### src/rtl/tri_out_monitor.sv
// ---------------------------------------------------------------------------
// tri_out_monitor
//   Watches the three 1-bit results c1/c2/c3 of tri_assignment over a fixed
//   window. It counts the cycles in which each result is high and the cycles
//   in which they disagree. It reports with a one-cycle done pulse and a
//   sticky err flag.
//
//   Ports
//     clk, rst          rising-edge clock, synchronous active-high reset
//     start             begin a window (only looked at in IDLE)
//     c1, c2, c3        observed results; registered before any accounting
//     busy              high while the window runs
//     done              one-cycle pulse, results valid
//     ones_c1..ones_c3  per-result high-cycle counts (saturating, CNT_W bits)
//     mismatch_cnt      cycles where c1,c2,c3 are not all equal (saturating)
//     err               sticky mismatch flag; cleared only by rst
//
//   Build option
//     TRI_MON_EARLY_STOP_EN : the first mismatching RUN sample ends the window
//                             (DONE on the next cycle). Undefined = full window.
// ---------------------------------------------------------------------------

// Saturating counter lane: clears on clr, otherwise adds inc while en.
module tri_out_monitor_lane #(
  parameter int CNT_W = 8
) (
  input  logic             clk,
  input  logic             rst,
  input  logic             clr,
  input  logic             en,
  input  logic             inc,
  output logic [CNT_W-1:0] cnt
);
  always_ff @(posedge clk) begin
    if (rst)                         cnt <= '0;
    else if (clr)                    cnt <= '0;
    else if (en && inc && cnt != '1) cnt <= cnt + 1'b1;
  end
endmodule

module tri_out_monitor #(
  parameter int CNT_W   = 8,
  parameter int WIN_LEN = 16
) (
  input  logic             clk,
  input  logic             rst,
  input  logic             start,
  input  logic             c1,
  input  logic             c2,
  input  logic             c3,
  output logic             busy,
  output logic             done,
  output logic [CNT_W-1:0] ones_c1,
  output logic [CNT_W-1:0] ones_c2,
  output logic [CNT_W-1:0] ones_c3,
  output logic [CNT_W-1:0] mismatch_cnt,
  output logic             err
);
  localparam int WC_W     = $clog2(WIN_LEN + 1);
  localparam int NUM_LANES = 4;   // ones_c1, ones_c2, ones_c3, mismatch

`ifdef TRI_MON_EARLY_STOP_EN
  localparam bit EARLY_STOP = 1'b1;
`else
  localparam bit EARLY_STOP = 1'b0;
`endif

  typedef enum logic [1:0] {IDLE, RUN, DONE} state_t;

  state_t                              state, state_nxt;
  logic   [WC_W-1:0]                   win_cnt;
  logic                                c1_q, c2_q, c3_q;
  logic                                accept, run, mism;
  logic   [NUM_LANES-1:0]              lane_inc;
  logic   [NUM_LANES-1:0][CNT_W-1:0]   lane_cnt;

  // Input stage: all accounting works on the one-cycle-old values.
  always_ff @(posedge clk) begin
    if (rst) {c1_q, c2_q, c3_q} <= '0;
    else     {c1_q, c2_q, c3_q} <= {c1, c2, c3};
  end

  assign mism = !((c1_q == c2_q) && (c2_q == c3_q));

  // FSM state register
  always_ff @(posedge clk) begin
    if (rst) state <= IDLE;
    else     state <= state_nxt;
  end

  // FSM next-state and outputs
  always_comb begin
    state_nxt = state;
    busy      = 1'b0;
    done      = 1'b0;
    accept    = 1'b0;
    run       = 1'b0;
    unique case (state)
      IDLE: begin
        if (start) begin
          accept    = 1'b1;
          state_nxt = RUN;
        end
      end
      RUN: begin
        busy = 1'b1;
        run  = 1'b1;
        // win_cnt counts RUN cycles already completed, so the last one is WIN_LEN-1
        if (win_cnt == WC_W'(WIN_LEN - 1) || (EARLY_STOP && mism))
          state_nxt = DONE;
      end
      DONE: begin
        done      = 1'b1;
        state_nxt = IDLE;
      end
      default: state_nxt = IDLE;
    endcase
  end

  // Window length counter
  always_ff @(posedge clk) begin
    if (rst)         win_cnt <= '0;
    else if (accept) win_cnt <= '0;
    else if (run)    win_cnt <= win_cnt + 1'b1;
  end

  // Sticky error; a new window does not clear it
  always_ff @(posedge clk) begin
    if (rst)              err <= 1'b0;
    else if (run && mism) err <= 1'b1;
  end

  assign lane_inc = {mism, c3_q, c2_q, c1_q};

  genvar g;
  generate
    for (g = 0; g < NUM_LANES; g++) begin : g_lane
      tri_out_monitor_lane #(.CNT_W(CNT_W)) u_lane (
        .clk (clk),
        .rst (rst),
        .clr (accept),
        .en  (run),
        .inc (lane_inc[g]),
        .cnt (lane_cnt[g])
      );
    end
  endgenerate

  assign ones_c1      = lane_cnt[0];
  assign ones_c2      = lane_cnt[1];
  assign ones_c3      = lane_cnt[2];
  assign mismatch_cnt = lane_cnt[3];

endmodule
### config.mk
export PLATFORM = asap7
export DESIGN_NAME = tri_out_monitor
export DESIGN_NICKNAME = d
export VERILOG_FILES = /design/src/rtl/tri_out_monitor.sv
export SDC_FILE = /design/constraint.sdc
export NUM_CORES = 1
export LEC_CHECK = 0
export BUFFER_PORTS_ARGS = -buffer_cell BUFx2_ASAP7_75t_R
export CAP_MARGIN = 25
export CORE_UTILIZATION = 40
export CORNER = BC
export DETAILED_ROUTE_END_ITERATION = 8
export PLACE_DENSITY = 0.69
export REMOVE_ABC_BUFFERS = 1
export SYNTH_ARGS = -nofsm -noshare
export SYNTH_HDL_FRONTEND = slang
export SYNTH_SLANG_ARGS = --single-unit
### constraint.sdc
# times in ps, capacitances in fF
create_clock -name clk -period 335 [get_ports clk]
set_input_delay 67 -clock clk [delete_from_list [all_inputs] [get_ports clk]]
set_output_delay 67 -clock clk [all_outputs]
set_load 0.5 [all_outputs]
### asap7_excerpts/config.mk
# Excerpt of asap7/config.mk
# The design's config.mk overrides what is set with ?=.
export DONT_USE_CELLS          = *x1p*_ASAP7* *xp*_ASAP7*
export DONT_USE_CELLS          += SDF* ICG*
export MIN_ROUTING_LAYER       ?= M2
export MIN_CLK_ROUTING_LAYER   ?= M4
export MAX_ROUTING_LAYER       ?= M7
### asap7_excerpts/tech.lef
# Excerpt of asap7/lef/asap7_tech_1x_201209.lef
LAYER M1
  TYPE ROUTING ;
  DIRECTION VERTICAL ;
  PITCH 0.036 ;
  WIDTH 0.018 ;
END M1
LAYER M2
  TYPE ROUTING ;
  DIRECTION HORIZONTAL ;
  WIDTH 0.018 ;
  PITCH 0.045 0.036 ;
END M2
LAYER M3
  TYPE ROUTING ;
  DIRECTION VERTICAL ;
  PITCH 0.036 ;
  WIDTH 0.018 ;
END M3
LAYER M4
  TYPE ROUTING ;
  DIRECTION HORIZONTAL ;
  PITCH 0.048 ;
  WIDTH 0.024 ;
END M4
LAYER M5
  TYPE ROUTING ;
  DIRECTION VERTICAL ;
  PITCH 0.048 ;
  WIDTH 0.024 ;
END M5
LAYER M6
  TYPE ROUTING ;
  DIRECTION HORIZONTAL ;
  PITCH 0.064 ;
  WIDTH 0.032 ;
END M6
LAYER M7
  TYPE ROUTING ;
  DIRECTION VERTICAL ;
  PITCH 0.064 ;
  WIDTH 0.032 ;
  TYPE ROUTING ;
  DIRECTION VERTICAL ;
END M7
# Excerpt of asap7/lef/asap7sc7p5t_28_R_1x_220121a.lef
SITE asap7sc7p5t
  CLASS CORE ;
  SIZE 0.054 BY 0.270 ;
END asap7sc7p5t
### asap7_excerpts/setRC.tcl
# Excerpt of asap7/setRC.tcl
# kohm/um and fF/um, for estimates until the routed wires are extracted.
set_layer_rc -layer M2 -resistance 4.62311E-02 -capacitance 1.84542E-01
set_layer_rc -layer M3 -resistance 3.63251E-02 -capacitance 1.53955E-01
set_layer_rc -layer M4 -resistance 2.03083E-02 -capacitance 1.89434E-01
set_layer_rc -layer M5 -resistance 1.93005E-02 -capacitance 1.71593E-01
set_layer_rc -layer M6 -resistance 1.18619E-02 -capacitance 1.76146E-01
set_layer_rc -layer M7 -resistance 1.25311E-02 -capacitance 1.47030E-01
set_wire_rc -signal -resistance 3.23151E-02 -capacitance 1.73323E-01
set_wire_rc -clock -resistance 5.13971E-02 -capacitance 1.44549E-01
### asap7_excerpts/cells.lib
/* Excerpt of the cell library that the flow read, with its values unchanged. Cells: for some kinds
   of gate, the type with the most total area after synthesis (run 1). Some cells of the worst setup
   path after layout (run 1) are included. Some of that path's arcs have their delay table, with
   only the index points near the path's slews and loads. The other tables are samples, cut to their
   first index points. All files have the units and conditions of the first. Other cells, attributes
   and tables are omitted. */
/* asap7/lib/NLDM/asap7sc7p5t_INVBUF_RVT_FF_nldm_220122.lib.gz */
library (asap7sc7p5t_INVBUF_RVT_FF_nldm_211120) {
  delay_model : table_lookup;
  capacitive_load_unit (1,ff);
  leakage_power_unit : "1pW";
  time_unit : "1ps";
  voltage_unit : "1V";
  input_threshold_pct_fall : 50;
  input_threshold_pct_rise : 50;
  nom_temperature : 0;
  nom_voltage : 0.77;
  output_threshold_pct_fall : 50;
  output_threshold_pct_rise : 50;
  slew_lower_threshold_pct_fall : 10;
  slew_lower_threshold_pct_rise : 10;
  slew_upper_threshold_pct_fall : 90;
  slew_upper_threshold_pct_rise : 90;
  operating_conditions (PVT_0P77V_0C) {
    process : 1;
    temperature : 0;
    voltage : 0.77;
  }
  lu_table_template (delay_template_7x7_x1) {
    variable_1 : input_net_transition;
    variable_2 : total_output_net_capacitance;
  }
  cell (BUFx2_ASAP7_75t_R) {
    area : 0.0729;
    pin (Y) {
      direction : output;
      function : "A";
      timing () {
        related_pin : "A";
        timing_sense : positive_unate;
        timing_type : combinational;
        cell_rise (delay_template_7x7_x1) {
          index_1 ("5, 10");
          index_2 ("1.44, 2.88, 5.76");
          values ( \
            "12.833, 15.1458, 19.2469", \
            "14.375, 16.6819, 20.7855" \
          );
        }
      }
    }
    pin (A) {
      direction : input;
      capacitance : 0.577042;
    }
  }
  cell (INVx1_ASAP7_75t_R) {
    area : 0.04374;
    pin (Y) {
      direction : output;
      function : "!A";
      timing () {
        related_pin : "A";
        timing_sense : negative_unate;
        timing_type : combinational;
        cell_rise (delay_template_7x7_x1) {
          index_1 ("40, 80");
          index_2 ("2.88, 5.76, 11.52");
          values ( \
            "21.4407, 30.6086, 45.8807", \
            "28.861, 41.2033, 59.6935" \
          );
        }
      }
    }
    pin (A) {
      direction : input;
      capacitance : 0.683716;
    }
  }
}
/* asap7/lib/NLDM/asap7sc7p5t_OA_RVT_FF_nldm_211120.lib.gz */
library (asap7sc7p5t_OA_RVT_FF_nldm_211120) {
  power_lut_template (power_template_7x7_x1) {
    variable_1 : input_transition_time;
    variable_2 : total_output_net_capacitance;
  }
  cell (OAI21x1_ASAP7_75t_R) {
    area : 0.11664;
    leakage_power () {
      value : 91.5746;
    }
    pin (Y) {
      direction : output;
      function : "(!A1 * !A2) + (!B)";
      internal_power () {
        related_pin : "B";
        when : "(!A1 * A2)";
        rise_power (power_template_7x7_x1) {
          index_1 ("5, 10");
          index_2 ("0.72, 1.44, 2.88");
          values ( \
            "0.448331, 0.457, 0.469057", \
            "0.437945, 0.443176, 0.454229" \
          );
        }
      }
    }
    pin (A1) {
      direction : input;
      capacitance : 1.23921;
    }
    pin (A2) {
      direction : input;
      capacitance : 1.07892;
    }
    pin (B) {
      direction : input;
      capacitance : 1.37889;
    }
  }
}
/* asap7/lib/NLDM/asap7sc7p5t_SIMPLE_RVT_FF_nldm_211120.lib.gz */
library (asap7sc7p5t_SIMPLE_RVT_FF_nldm_250407) {
  lu_table_template (delay_template_7x7) {
    variable_1 : input_net_transition;
    variable_2 : total_output_net_capacitance;
  }
  cell (AND2x2_ASAP7_75t_R) {
    area : 0.08748;
    pin (Y) {
      direction : output;
      function : "(A * B)";
      timing () {
        related_pin : "B";
        timing_sense : positive_unate;
        timing_type : combinational;
        cell_rise (delay_template_7x7) {
          index_1 ("40, 80, 160");
          index_2 ("1.44, 2.88");
          values ( \
            "22.2, 24.7497", \
            "26.787, 29.3834", \
            "32.2677, 35.0826" \
          );
        }
      }
    }
    pin (A) {
      direction : input;
      capacitance : 0.565527;
    }
    pin (B) {
      direction : input;
      capacitance : 0.577011;
    }
  }
  cell (OR4x1_ASAP7_75t_R) {
    area : 0.10206;
    cell_leakage_power : 68.2901;
    leakage_power () {
      value : 68.2901;
    }
    pin (Y) {
      direction : output;
      function : "(A) + (B) + (C) + (D)";
    }
    pin (A) {
      direction : input;
      capacitance : 0.65693;
    }
    pin (B) {
      direction : input;
      capacitance : 0.613645;
    }
    pin (C) {
      direction : input;
      capacitance : 0.612334;
    }
    pin (D) {
      direction : input;
      capacitance : 0.630443;
    }
  }
}
/* asap7/lib/NLDM/asap7sc7p5t_SEQ_RVT_FF_nldm_220123.lib */
library (asap7sc7p5t_SEQ_RVT_FF_nldm_220123) {
  lu_table_template (delay_template_7x7) {
    variable_1 : input_net_transition;
    variable_2 : total_output_net_capacitance;
  }
  power_lut_template (passive_power_template_7x1) {
    variable_1 : input_transition_time;
  }
  cell (DFFHQNx1_ASAP7_75t_R) {
    area : 0.2916;
    leakage_power () {
      value : 150.698;
    }
    pin (QN) {
      direction : output;
      function : "IQN";
      timing () {
        related_pin : "CLK";
        timing_sense : non_unate;
        timing_type : rising_edge;
        cell_fall (delay_template_7x7) {
          index_1 ("10, 20, 40, 80");
          index_2 ("11.52, 23.04, 46.08");
          values ( \
            "66.7169, 93.9906, 147.409", \
            "69.46, 96.7046, 150.123", \
            "73.3693, 100.627, 154.045", \
            "78.5317, 105.809, 159.231" \
          );
        }
      }
    }
    pin (CLK) {
      direction : input;
      capacitance : 0.52201;
      internal_power () {
        when : "(!D * !QN)";
        fall_power (passive_power_template_7x1) {
          index_1 ("5, 10");
          values ( \
            "0.729938, 0.724046" \
          );
        }
      }
    }
    pin (D) {
      direction : input;
      capacitance : 0.62135;
    }
    ff (IQN,IQNN) {
      clocked_on : "CLK";
      next_state : "!D";
    }
  }
}
=== Use of the excerpt's cells after synthesis (run 1) ===
{| class="wikitable"
|+ Instances and area
! cell !! count !! area (um^2)
|-
| DFFHQNx1 || 43 || 12.539
|-
| OAI21x1 || 22 || 2.566
|-
| OR4x1 || 17 || 1.735
|-
| INVx1 || 39 || 1.706
|-
| AND2x2 || 9 || 0.787
|-
| BUFx2 || 7 || 0.510
|-
| other types (21) || 108 || 11.095
|-
| total || 245 || 30.939
|}

=== Worst setup path after layout (run 1), arc by arc ===
Loads are pin plus wire capacitance. Wire resistance can move a delay away from a plain table lookup.

* Path type: reg2out
* Clock arrival at the launching flip-flop: 38.4 ps

{| class="wikitable"
|+ Arc by arc
! cell !! timing arc !! edges !! input wire delay (ps) !! slew at the input (ps) !! fanout !! load (fF) !! cell delay (ps) !! arrival at the output (ps)
|-
| DFFHQNx1 || CLK->QN || rise->fall || 0.0 || 25.0 || 17 || 13.59 || 74.9 || 113.3
|-
| INVx1 || A->Y || fall->rise || 0.5 || 78.4 || 5 || 4.30 || 34.4 || 148.2
|-
| AND2x2 || B->Y || rise->rise || 0.4 || 45.2 || 2 || 1.49 || 22.9 || 171.5
|-
| BUFx2 || A->Y || rise->rise || 0.1 || 9.4 || 1 || 0.62 || 12.9 || 184.4
|}

* Arrival: 184.5 ps
* Data required time: 268.0 ps
* Path slack: 83.5 ps

==> results of run 1 <==
[layer usage]
metal  routed length (um)  track usage
M6                      0            0
M5                     21       0.0219
M3                    243        0.114
M4                     52       0.0246
M2                    222        0.130
M7                      0            0
[how the worst min path moves through the flow]
| stage | slack [ps] | cells past startpoint | startpoint | end |
|---|---|---|---|---|
| 2_1_floorplan | 35 | 1 | err | err |
| 3_3_place_gp | 36 | 1 | err | err |
| 3_5_place_dp | 36 | 1 | err | err |
| 4_1_cts | 30 | 2 | rst | err |
| 5_1_grt | 29 | 2 | rst | err |
| 6_report | 31 | 2 | rst | err |
[state kept, by name, summed over array words and instances, names as in the netlist]
register	flops
c1_q	1
c2_q	1
c3_q	1
err	1
g_lane.u_lane.cnt	32
state	2
win_cnt	5
[metrics by stage]
step	hold WS (ps)	area [um2]	cells
after detailed placement	36.5	34.6	336
after global routing	29.2	35.1	342
final	31.0	35.1	342
after CTS	30.4	35.1	342
after floorplan	35.0	29.8	232
after global placement	36.2	34.6	336
[worst max-delay path, delay by kind of cell, from the launching register on]
kind                   cells  cell delay, ps
AND/OR/NAND/NOR            1              23
buffers and inverters      2              47
flip-flops                 1              75
[final cells by class]
type | count | share of cell area
Multi-Input combinational cell | 149 | 0.443
Sequential cell | 43 | 0.358
Timing Repair Buffer | 40 | 0.0832
Tap cell | 64 | 0.0532
Inverter | 40 | 0.0503
Clock buffer | 6 | 0.0125
[logic make-up (layout without fill, tap and decap cells)]
family                 Yosys count  count (layout)
AND/OR/NAND/NOR                 97              97
AO/OA/AOI/OAI                   49              49
buffers and inverters           53              86
flip-flops                      43              43
XOR/XNOR                         3               3
[report_power, final]
part           switching [W]   total, W  internal [W]
Sequential        0.00000537   0.000200      0.000195
Clock              0.0000583  0.0000825     0.0000241
Combinational      0.0000123  0.0000204    0.00000803
[cells in the mapped netlist]
cell,number
AOI21x1,6
DFFHQNx1,43
AOI211x1,1
AO21x1,5
OA21x2,2
AND2x2,9
AND5x1,3
INVx2,1
OR2x2,3
AND3x1,16
AOI221x1,1
OR4x1,17
NOR2x1,10
AND3x2,1
XNOR2x2,2
AND4x1,3
OR5x1,7
XOR2x2,1
OA211x2,12
BUFx6f,1
INVx1,39
NAND2x1,6
OAI21x1,22
BUFx3,5
NOR3x1,4
BUFx2,7
OR3x1,18
==> impl_metrics.ini, run 1 <==
[synthesis]
yosysSeqAreaShare = 0.405
yosys.area_share.adder = 0
synth_comb_area_leader = simple AND/OR/NAND/NOR gates
synth_seq_cells = 43
synth_compound_area_frac = 0.184
synth_top_area_frac = 0.405
syn_avg_cell_area_um2 = 0.126
synth-xor-area-share = 0.0156
synth_area_leader_cell = DFFHQNx1
synth_cells = 245
syn_area_um2 = 30.9
synth_area_leaders = DFFHQNx1 41%, OAI21x1 8.3%, OR4x1 5.6%
synth_cell_type_count = 27
synth_simple_gate_area_frac = 0.303
synth_warnings = 1

[sta]
drv_slew = 0
period_share = 0.751
rsz0062_at_grt = no
finalSetupViolations = 0
clock_skew_ps = 3.05
fmax_mhz = 3980
worstMarginPinSlew_ps = 109
final-hold-violation-count = 0
fin_tns_setup_ps = 0
layout_setup_ws_ps = 83.5
slew_headroom = 0.659
min_period_ps = 251

[floorplanning]
io_pins = 41
coreArea_um2 = 75.6
die-width_um = 10.8
fp.dieH_um = 10.8
rows = 32
dieArea_um2 = 117
start_util = 0.409

[drt]
via_per_inst = 6.36
drtPass1Iterations = 4
wl_per_cell_um = 1.58
drc_errors = 0
via_count = 2175
drt_iter0_drc = 77
ant_nets = 0
wirelength_um = 540

[clock_network]
clock_latency_ps = 39
cts-root-buf = BUFx2
cts_made_buffers = 5
cts_tree = done
path_clk_slew_ps = 26
htreeDepth = 2
cts_buffer_depth = 2
post_cts_resized = 0
cts_num_sinks = 43
hold_buffers = 0
post-cts-setup-buffers = 0

[worst_setup_path]
worstPathRequired_ps = 268
critPathMaxFanout = 17
r2r_slack_ps = 114
worstSetupEndpoint = busy
startpoint_type = flip-flop
critPathKind = reg2out
slowest_stage = DFFHQNx1
cp.arrival_ps = 185
r2r_cells = 4
cpPeakStageDelay_ps = 75
r2r_end = g_lane[1].u_lane.cnt[5]
critPathCaptureType = output port
startpoint = state[0]
regToRegStartpoint = state[0]
cp_cell_sequence = INVx1 > AND2x2 > BUFx2

[outcome]
status = completed

[global_routing]
grt_pass1_vias = 2099
grt_remaining_overflow = 0
grt_max_degree = 31
grtUsageTotal = 0.0594
grt_pass1_wl_um = 892

[final_layout]
nets = 285
area_delta_synth_final_pct = 13.3
fin_util = 0.464
diodes = 0
multi_input_area_um2 = 15.5
fillers = 413
final_common_cell = BUFx2
mostFrequentLayoutCells = 46 x BUFx2, 43 x DFFHQNx1, 39 x INVx1, 22 x OAI21x1, 18 x OR3x1
seqCellArea_um2 = 12.5
drive_gt1_frac = 0.277

[placed_design]
portBuffers = 40
dp_slack_ps = 113
gp_congestion = 0.557
dpl.hpwl_um = 400

[flow_run]
drv_cap = 0

[power_and_ir_drop]
finalPower_w = 0.000303
p_leak_nw = 20.0
powerDensity_nw_per_um2 = 8640
vdd_drop_max_mv = 1.88

[worst_hold_path]
hold_path.class = in2reg
Note: power is estimated with default switching activity, not from simulation.
==> inputs of run 2 (changes only) <==
Settings changed: ABC_AREA set to 1, PLACE_DENSITY 0.69 to 0.68.
Clock period 335 ps to 240 ps, I/O delays scaled along.
==> run 2 against run 1 <==
  * Count of clock-buffer cells in the layout stayed put
  * Clock power is 95% higher
  * Final area up 18%
  * Critical path depth up 3
  * Die area increased by 13%
  * Critical endpoint is now g_lane[2].u_lane.cnt[3]
  * Largest cell class unchanged
==> impl_metrics.ini, run 2 <==
[worst_hold_path]
min_path_cells = 2
hold_path.class = in2reg
holdPathEnd = state[0]
holdCritStartpoint = rst

[final_layout]
largest-register = g_lane.u_lane.cnt
drive_gt1_frac = 0.308
mostFrequentLayoutCells = 47 x INVx1, 45 x BUFx2, 43 x DFFHQNx1, 35 x NOR2x1, 35 x NAND2x1
final_common_cell = INVx1
diodes = 0
nets = 339
largest_reg_flops = 32
stdcell_count = 402
top_regs = g_lane.u_lane.cnt: 32 flops, win_cnt: 5 flops, state: 2 flops
area_delta_synth_final_pct = 15.4

[worst_setup_path]
critPathCaptureType = flip-flop
startpoint_type = flip-flop
cp_cell_sequence = AND2x2 > NAND2x1 > AND2x4 > INVx2 > BUFx3 > AOI211x1
critPathMaxFanout = 16
crit_family = simple AND/OR/NAND/NOR gates
r2r_end = g_lane[2].u_lane.cnt[3]
r2r_cells = 6
slowest_stage = DFFHQNx1
worst-path-buf-inv = 2
worstPathRequired_ps = 271
cp.arrival_ps = 226
r2r_slack_ps = 45
cpPeakStageDelay_ps = 53
critPathKind = reg2reg
regToRegStartpoint = state[1]

[synthesis]
synth_warnings = 1
syn_avg_cell_area_um2 = 0.124
synth_comb_area_leader = simple AND/OR/NAND/NOR gates
synth_area_leader_cell = DFFHQNx1
syn_area_um2 = 35.8
synth_compound_area_frac = 0.189
synth_top_area_frac = 0.350
async_reset_ff_frac = 0
yosysMostFrequentCell = INVx1
synth_cells = 288
synth_cell_type_count = 26
synth_area_leaders = DFFHQNx1 35%, AOI21x1 9.1%, NAND2x1 8.5%
synthFlopType = DFFHQNx1
yosys.area_share.adder = 0
synth_simple_gate_area_frac = 0.313
synth_commonest_cells = 47 x INVx1, 43 x DFFHQNx1, 35 x NAND2x1, 35 x NOR2x1, 28 x AOI21x1
synth_seq_cells = 43
yosysSeqAreaShare = 0.350
synth-xor-area-share = 0.0639

[sta]
finalSetupViolations = 0
min_period_ps = 195
period_share = 0.814
rsz0062_at_grt = no
final-hold-violation-count = 0
clock_skew_ps = 3.57
drv_slew = 0
worstMarginPinSlew_ps = 62.9
fin_tns_setup_ps = 0
slew_headroom = 0.804
fmax_mhz = 5120

[global_routing]
grt_max_degree = 17
grt_pass1_vias = 2210
grtUsageTotal = 0.0524
grt_pass1_wl_um = 930
grt_remaining_overflow = 0

[floorplanning]
start_util = 0.415
die-width_um = 11.5
rows = 34
fp.dieH_um = 11.5
dieArea_um2 = 131
coreArea_um2 = 86.3
io_pins = 41

[drt]
drtPass1Iterations = 2
drt_iter0_drc = 24
wirelength_um = 539
via_count = 2220
wl_per_cell_um = 1.34
via_per_inst = 5.52
wl_m2_um = 234
wl_m4_um = 38
drc_errors = 0
dr_wl_m3_um = 247
top_layer_used = M5
ant_nets = 0

[clock_network]
cts-root-buf = BUFx2
post-cts-setup-buffers = 0
hold_buffers = 0
path_clk_slew_ps = 32
clock_latency_ps = 41
cts_made_buffers = 5
post_cts_resized = 0
cts_buffer_depth = 2
cts_num_sinks = 43
htreeDepth = 2
cts_tree = done

[placed_design]
dpl.hpwl_um = 443
dp.cells = 394
portBuffers = 40
gp_congestion = 0.512

[flow_run]
drv_cap = 0

[outcome]
status = completed

[power_and_ir_drop]
vdd_drop_max_mv = 3.32
powerDensity_nw_per_um2 = 11700
p_leak_nw = 24.5
[run 2: metrics by stage]
stage / area (um2) / hold WS, ps / util / setup WS [ps] / total power [W]
2_1_floorplan: 35.5 / 39.6 / - / 45.1 / 0.000325
3_3_place_gp: 40.6 / 41.1 / 0.470 / 48.0 / 0.000334
3_5_place_dp: 40.6 / 41.1 / 0.470 / 47.1 / 0.000334
4_1_cts: 41.3 / 8.22 / 0.479 / 42.6 / 0.000487
5_1_grt: 41.3 / 6.77 / 0.479 / 34.6 / 0.000496
6_report: 41.3 / 9.11 / 0.479 / 44.6 / 0.000483
[run 2: layout make-up]
class	instances	area (um2)
well taps	68	1.98
flip-flops and latches	43	12.5
repair buffers	42	3.09
clock inverters	2	0.175
fillers	488	44.9
multi-input cells	185	20.3
clock buffers	6	0.598
inverters	56	2.70
[run 2: worst max path at each step]
stage / cells after the start / startpoint / endpoint / slack (ps)
after detailed placement: 6 / state[1] / g_lane[1].u_lane.cnt[2] / 47
after floorplan: 6 / state[1] / g_lane[2].u_lane.cnt[6] / 45
final: 6 / state[1] / g_lane[2].u_lane.cnt[3] / 45
after global placement: 6 / state[1] / g_lane[1].u_lane.cnt[2] / 48
after CTS: 6 / state[1] / g_lane[2].u_lane.cnt[3] / 43
after global routing: 6 / state[1] / g_lane[2].u_lane.cnt[3] / 35
[run 2: where the power goes]
part / switching (W) / internal [W]
clock network: 0.0000976 / 0.0000630
logic: 0.0000293 / 0.0000161
registers: 0.00000494 / 0.000272
total: 0.000132 / 0.000351
[run 2: kinds of logic (layout without fill, tap and decap cells)]
| group | Yosys count | after routing |
|---|---|---|
| compound gates | 59 | 59 |
| xor+xnor | 14 | 14 |
| buf+inv | 60 | 106 |
| flops | 43 | 43 |
| simple gates | 112 | 112 |
[run 2: layer usage]
metal	up-vias	GRT usage
M7	-	0
M6	0	0
M5	0	0.0171
M4	24	0.0231
M3	71	0.101
M2	1160	0.115
M1	965	-
==> inputs of run 3 (changes only) <==
Settings changed: PLACE_DENSITY 0.68 to 0.7.
Clock period 240 ps to 170 ps, I/O delays scaled along.
==> run 3 against run 2 <==
  * Via count rose by 9.1%
  * Utilization rose by 5.3 points
  * Cell count rose by 11%
  * Critical path depth fell by 2
  * Critical endpoint is now done
==> impl_metrics.ini, run 3 (synthesis results as in run 2) <==
[outcome]
status = completed

[floorplanning]
die-width_um = 11.5
fp.dieH_um = 11.5
io_pins = 41
dieArea_um2 = 131
rows = 34
coreArea_um2 = 86.3
start_util = 0.415

[drt]
drtPass1Iterations = 2
drt_iter0_drc = 24
via_per_inst = 5.42
dr_wl_m3_um = 276
wl_m4_um = 37
wirelength_um = 572
via_count = 2421
ant_nets = 0
drc_errors = 0
wl_m2_um = 239
wl_per_cell_um = 1.28

[worst_setup_path]
r2r_end = g_lane[0].u_lane.cnt[1]
startpoint_type = flip-flop
crit_family = flip-flops
critPathCaptureType = output port
cp.arrival_ps = 134
startpoint = state[0]
regToRegStartpoint = state[0]
r2r_slack_ps = 3
r2r_cells = 8
slowest_stage = DFFHQNx1
critPathKind = reg2out
worst-path-buf-inv = 3
worstPathRequired_ps = 136
worstSetupEndpoint = done
path_depth = 4
critPathMaxFanout = 3
cp_cell_sequence = INVx4 > BUFx6f > NOR2x2 > BUFx3
cpPeakStageDelay_ps = 51

[sta]
final-hold-violation-count = 0
layout_setup_ws_ps = 2.44
min_period_ps = 168
period_share = 0.986
drv_slew = 0
fmax_mhz = 5970
finalSetupViolations = 0
clock_skew_ps = 4.00
slew_headroom = 0.857
worstMarginPinSlew_ps = 45.7
rsz0062_at_grt = yes

[power_and_ir_drop]
vdd_drop_max_mv = 4.48
powerDensity_nw_per_um2 = 15500
p_leak_nw = 30.5
finalPower_w = 0.000710

[clock_network]
clock_latency_ps = 41
cts_made_buffers = 5
cts_tree = done
path_clk_slew_ps = 29
cts_num_sinks = 43
cts_buffer_depth = 2
cts-root-buf = BUFx2
htreeDepth = 2

[worst_hold_path]
hold_path.class = in2reg

[placed_design]
gp_congestion = 0.505
dp.cells = 420
dp_slack_ps = -3.38
portBuffers = 40
dpl.hpwl_um = 456

[final_layout]
mostFrequentLayoutCells = 46 x BUFx2, 43 x DFFHQNx1, 41 x INVx1, 40 x BUFx3, 34 x NAND2x1
fin_util = 0.532
largest_reg_flops = 32
fillers = 480
diodes = 0
top_regs = g_lane.u_lane.cnt: 32 flops, win_cnt: 5 flops, state: 2 flops
drive_gt1_frac = 0.414
nets = 384
area_delta_synth_final_pct = 28.1
final_common_cell = BUFx2
stdcell_count = 447
largest-register = g_lane.u_lane.cnt

[global_routing]
grt_pass1_vias = 2376
grtUsageTotal = 0.0546
grt_pass1_wl_um = 969
grt_max_degree = 14
grt_remaining_overflow = 0

[flow_run]
drv_cap = 0
==> run 3: cell count changes in the layout (fill, tap and decap cells not counted) <==
cell	change
INVx1	-6
BUFx4f	+2
NAND2x1	-1
INVx2	+5
BUFx3	+38
NAND2x2	+1
NOR2x1	-2
INVx3	+1
BUFx2	+1
NOR2x2	+2
INVx5	-1
BUFx6f	+5
==> run 3: final cells by class <==
class,instances,area [um2],area share
inverters,56,2.80,0.0610
multi-input cells,185,20.4,0.446
clock buffers,7,0.714,0.0156
repair buffers,87,7.33,0.160
flip-flops and latches,43,12.5,0.273
clock inverters,1,0.0729,0.00159
well taps,68,1.98,0.0432
==> run 3: timing repair <==
| item | CTS | global route |
|---|---|---|
| setup buffers | 5 | 11 |
| gates resized for setup | 4 | 12 |
| pin swaps | 1 | 8 |
| hold buffers | 1 | 2 |
| hold endpoints to repair | 1 | 2 |
| setup endpoints to repair | 8 | 25 |
==> run 3: how the worst min path moves through the flow <==
stage | start | to | cells after the start
2_1_floorplan | rst | state[0] | 1
3_3_place_gp | win_cnt[4] | win_cnt[4] | 1
3_5_place_dp | win_cnt[4] | win_cnt[4] | 1
4_1_cts | c3 | c3_q | 2
5_1_grt | c1 | c1_q | 2
6_report | c1 | c1_q | 2
==> run 3: where the power goes <==
group	total (W)	internal, W	switching, W	leakage, nW
clock network	0.000230	0.0000974	0.000132	0.582
logic	0.0000897	0.0000413	0.0000484	22.9
registers	0.000390	0.000384	0.00000588	7.07
total	0.000710	0.000523	0.000187	30.5
==> run 3: per-layer routing <==
| metal | global-route usage | vias up | part of all wire |
|---|---|---|---|
| M7 | 0 | - | 0 |
| M6 | 0 | 0 | 0 |
| M5 | 0.0165 | 0 | 0.033 |
| M4 | 0.0201 | 26 | 0.065 |
| M3 | 0.111 | 74 | 0.48 |
| M2 | 0.118 | 1266 | 0.42 |
| M1 | - | 1055 | - |
==> run 3: through the flow <==
| stage | area, um2 | setup TNS, ps | hold WS, ps |
|---|---|---|---|
| floorplan | 35.5 | -159 | 28.7 |
| global placement | 43.0 | -3.57 | 40.9 |
| detailed placement | 43.0 | -12.7 | 41.4 |
| CTS | 44.4 | -0.740 | 0.935 |
| global route | 45.9 | -38.2 | 1.36 |
| finish | 45.9 | 0 | 3.55 |
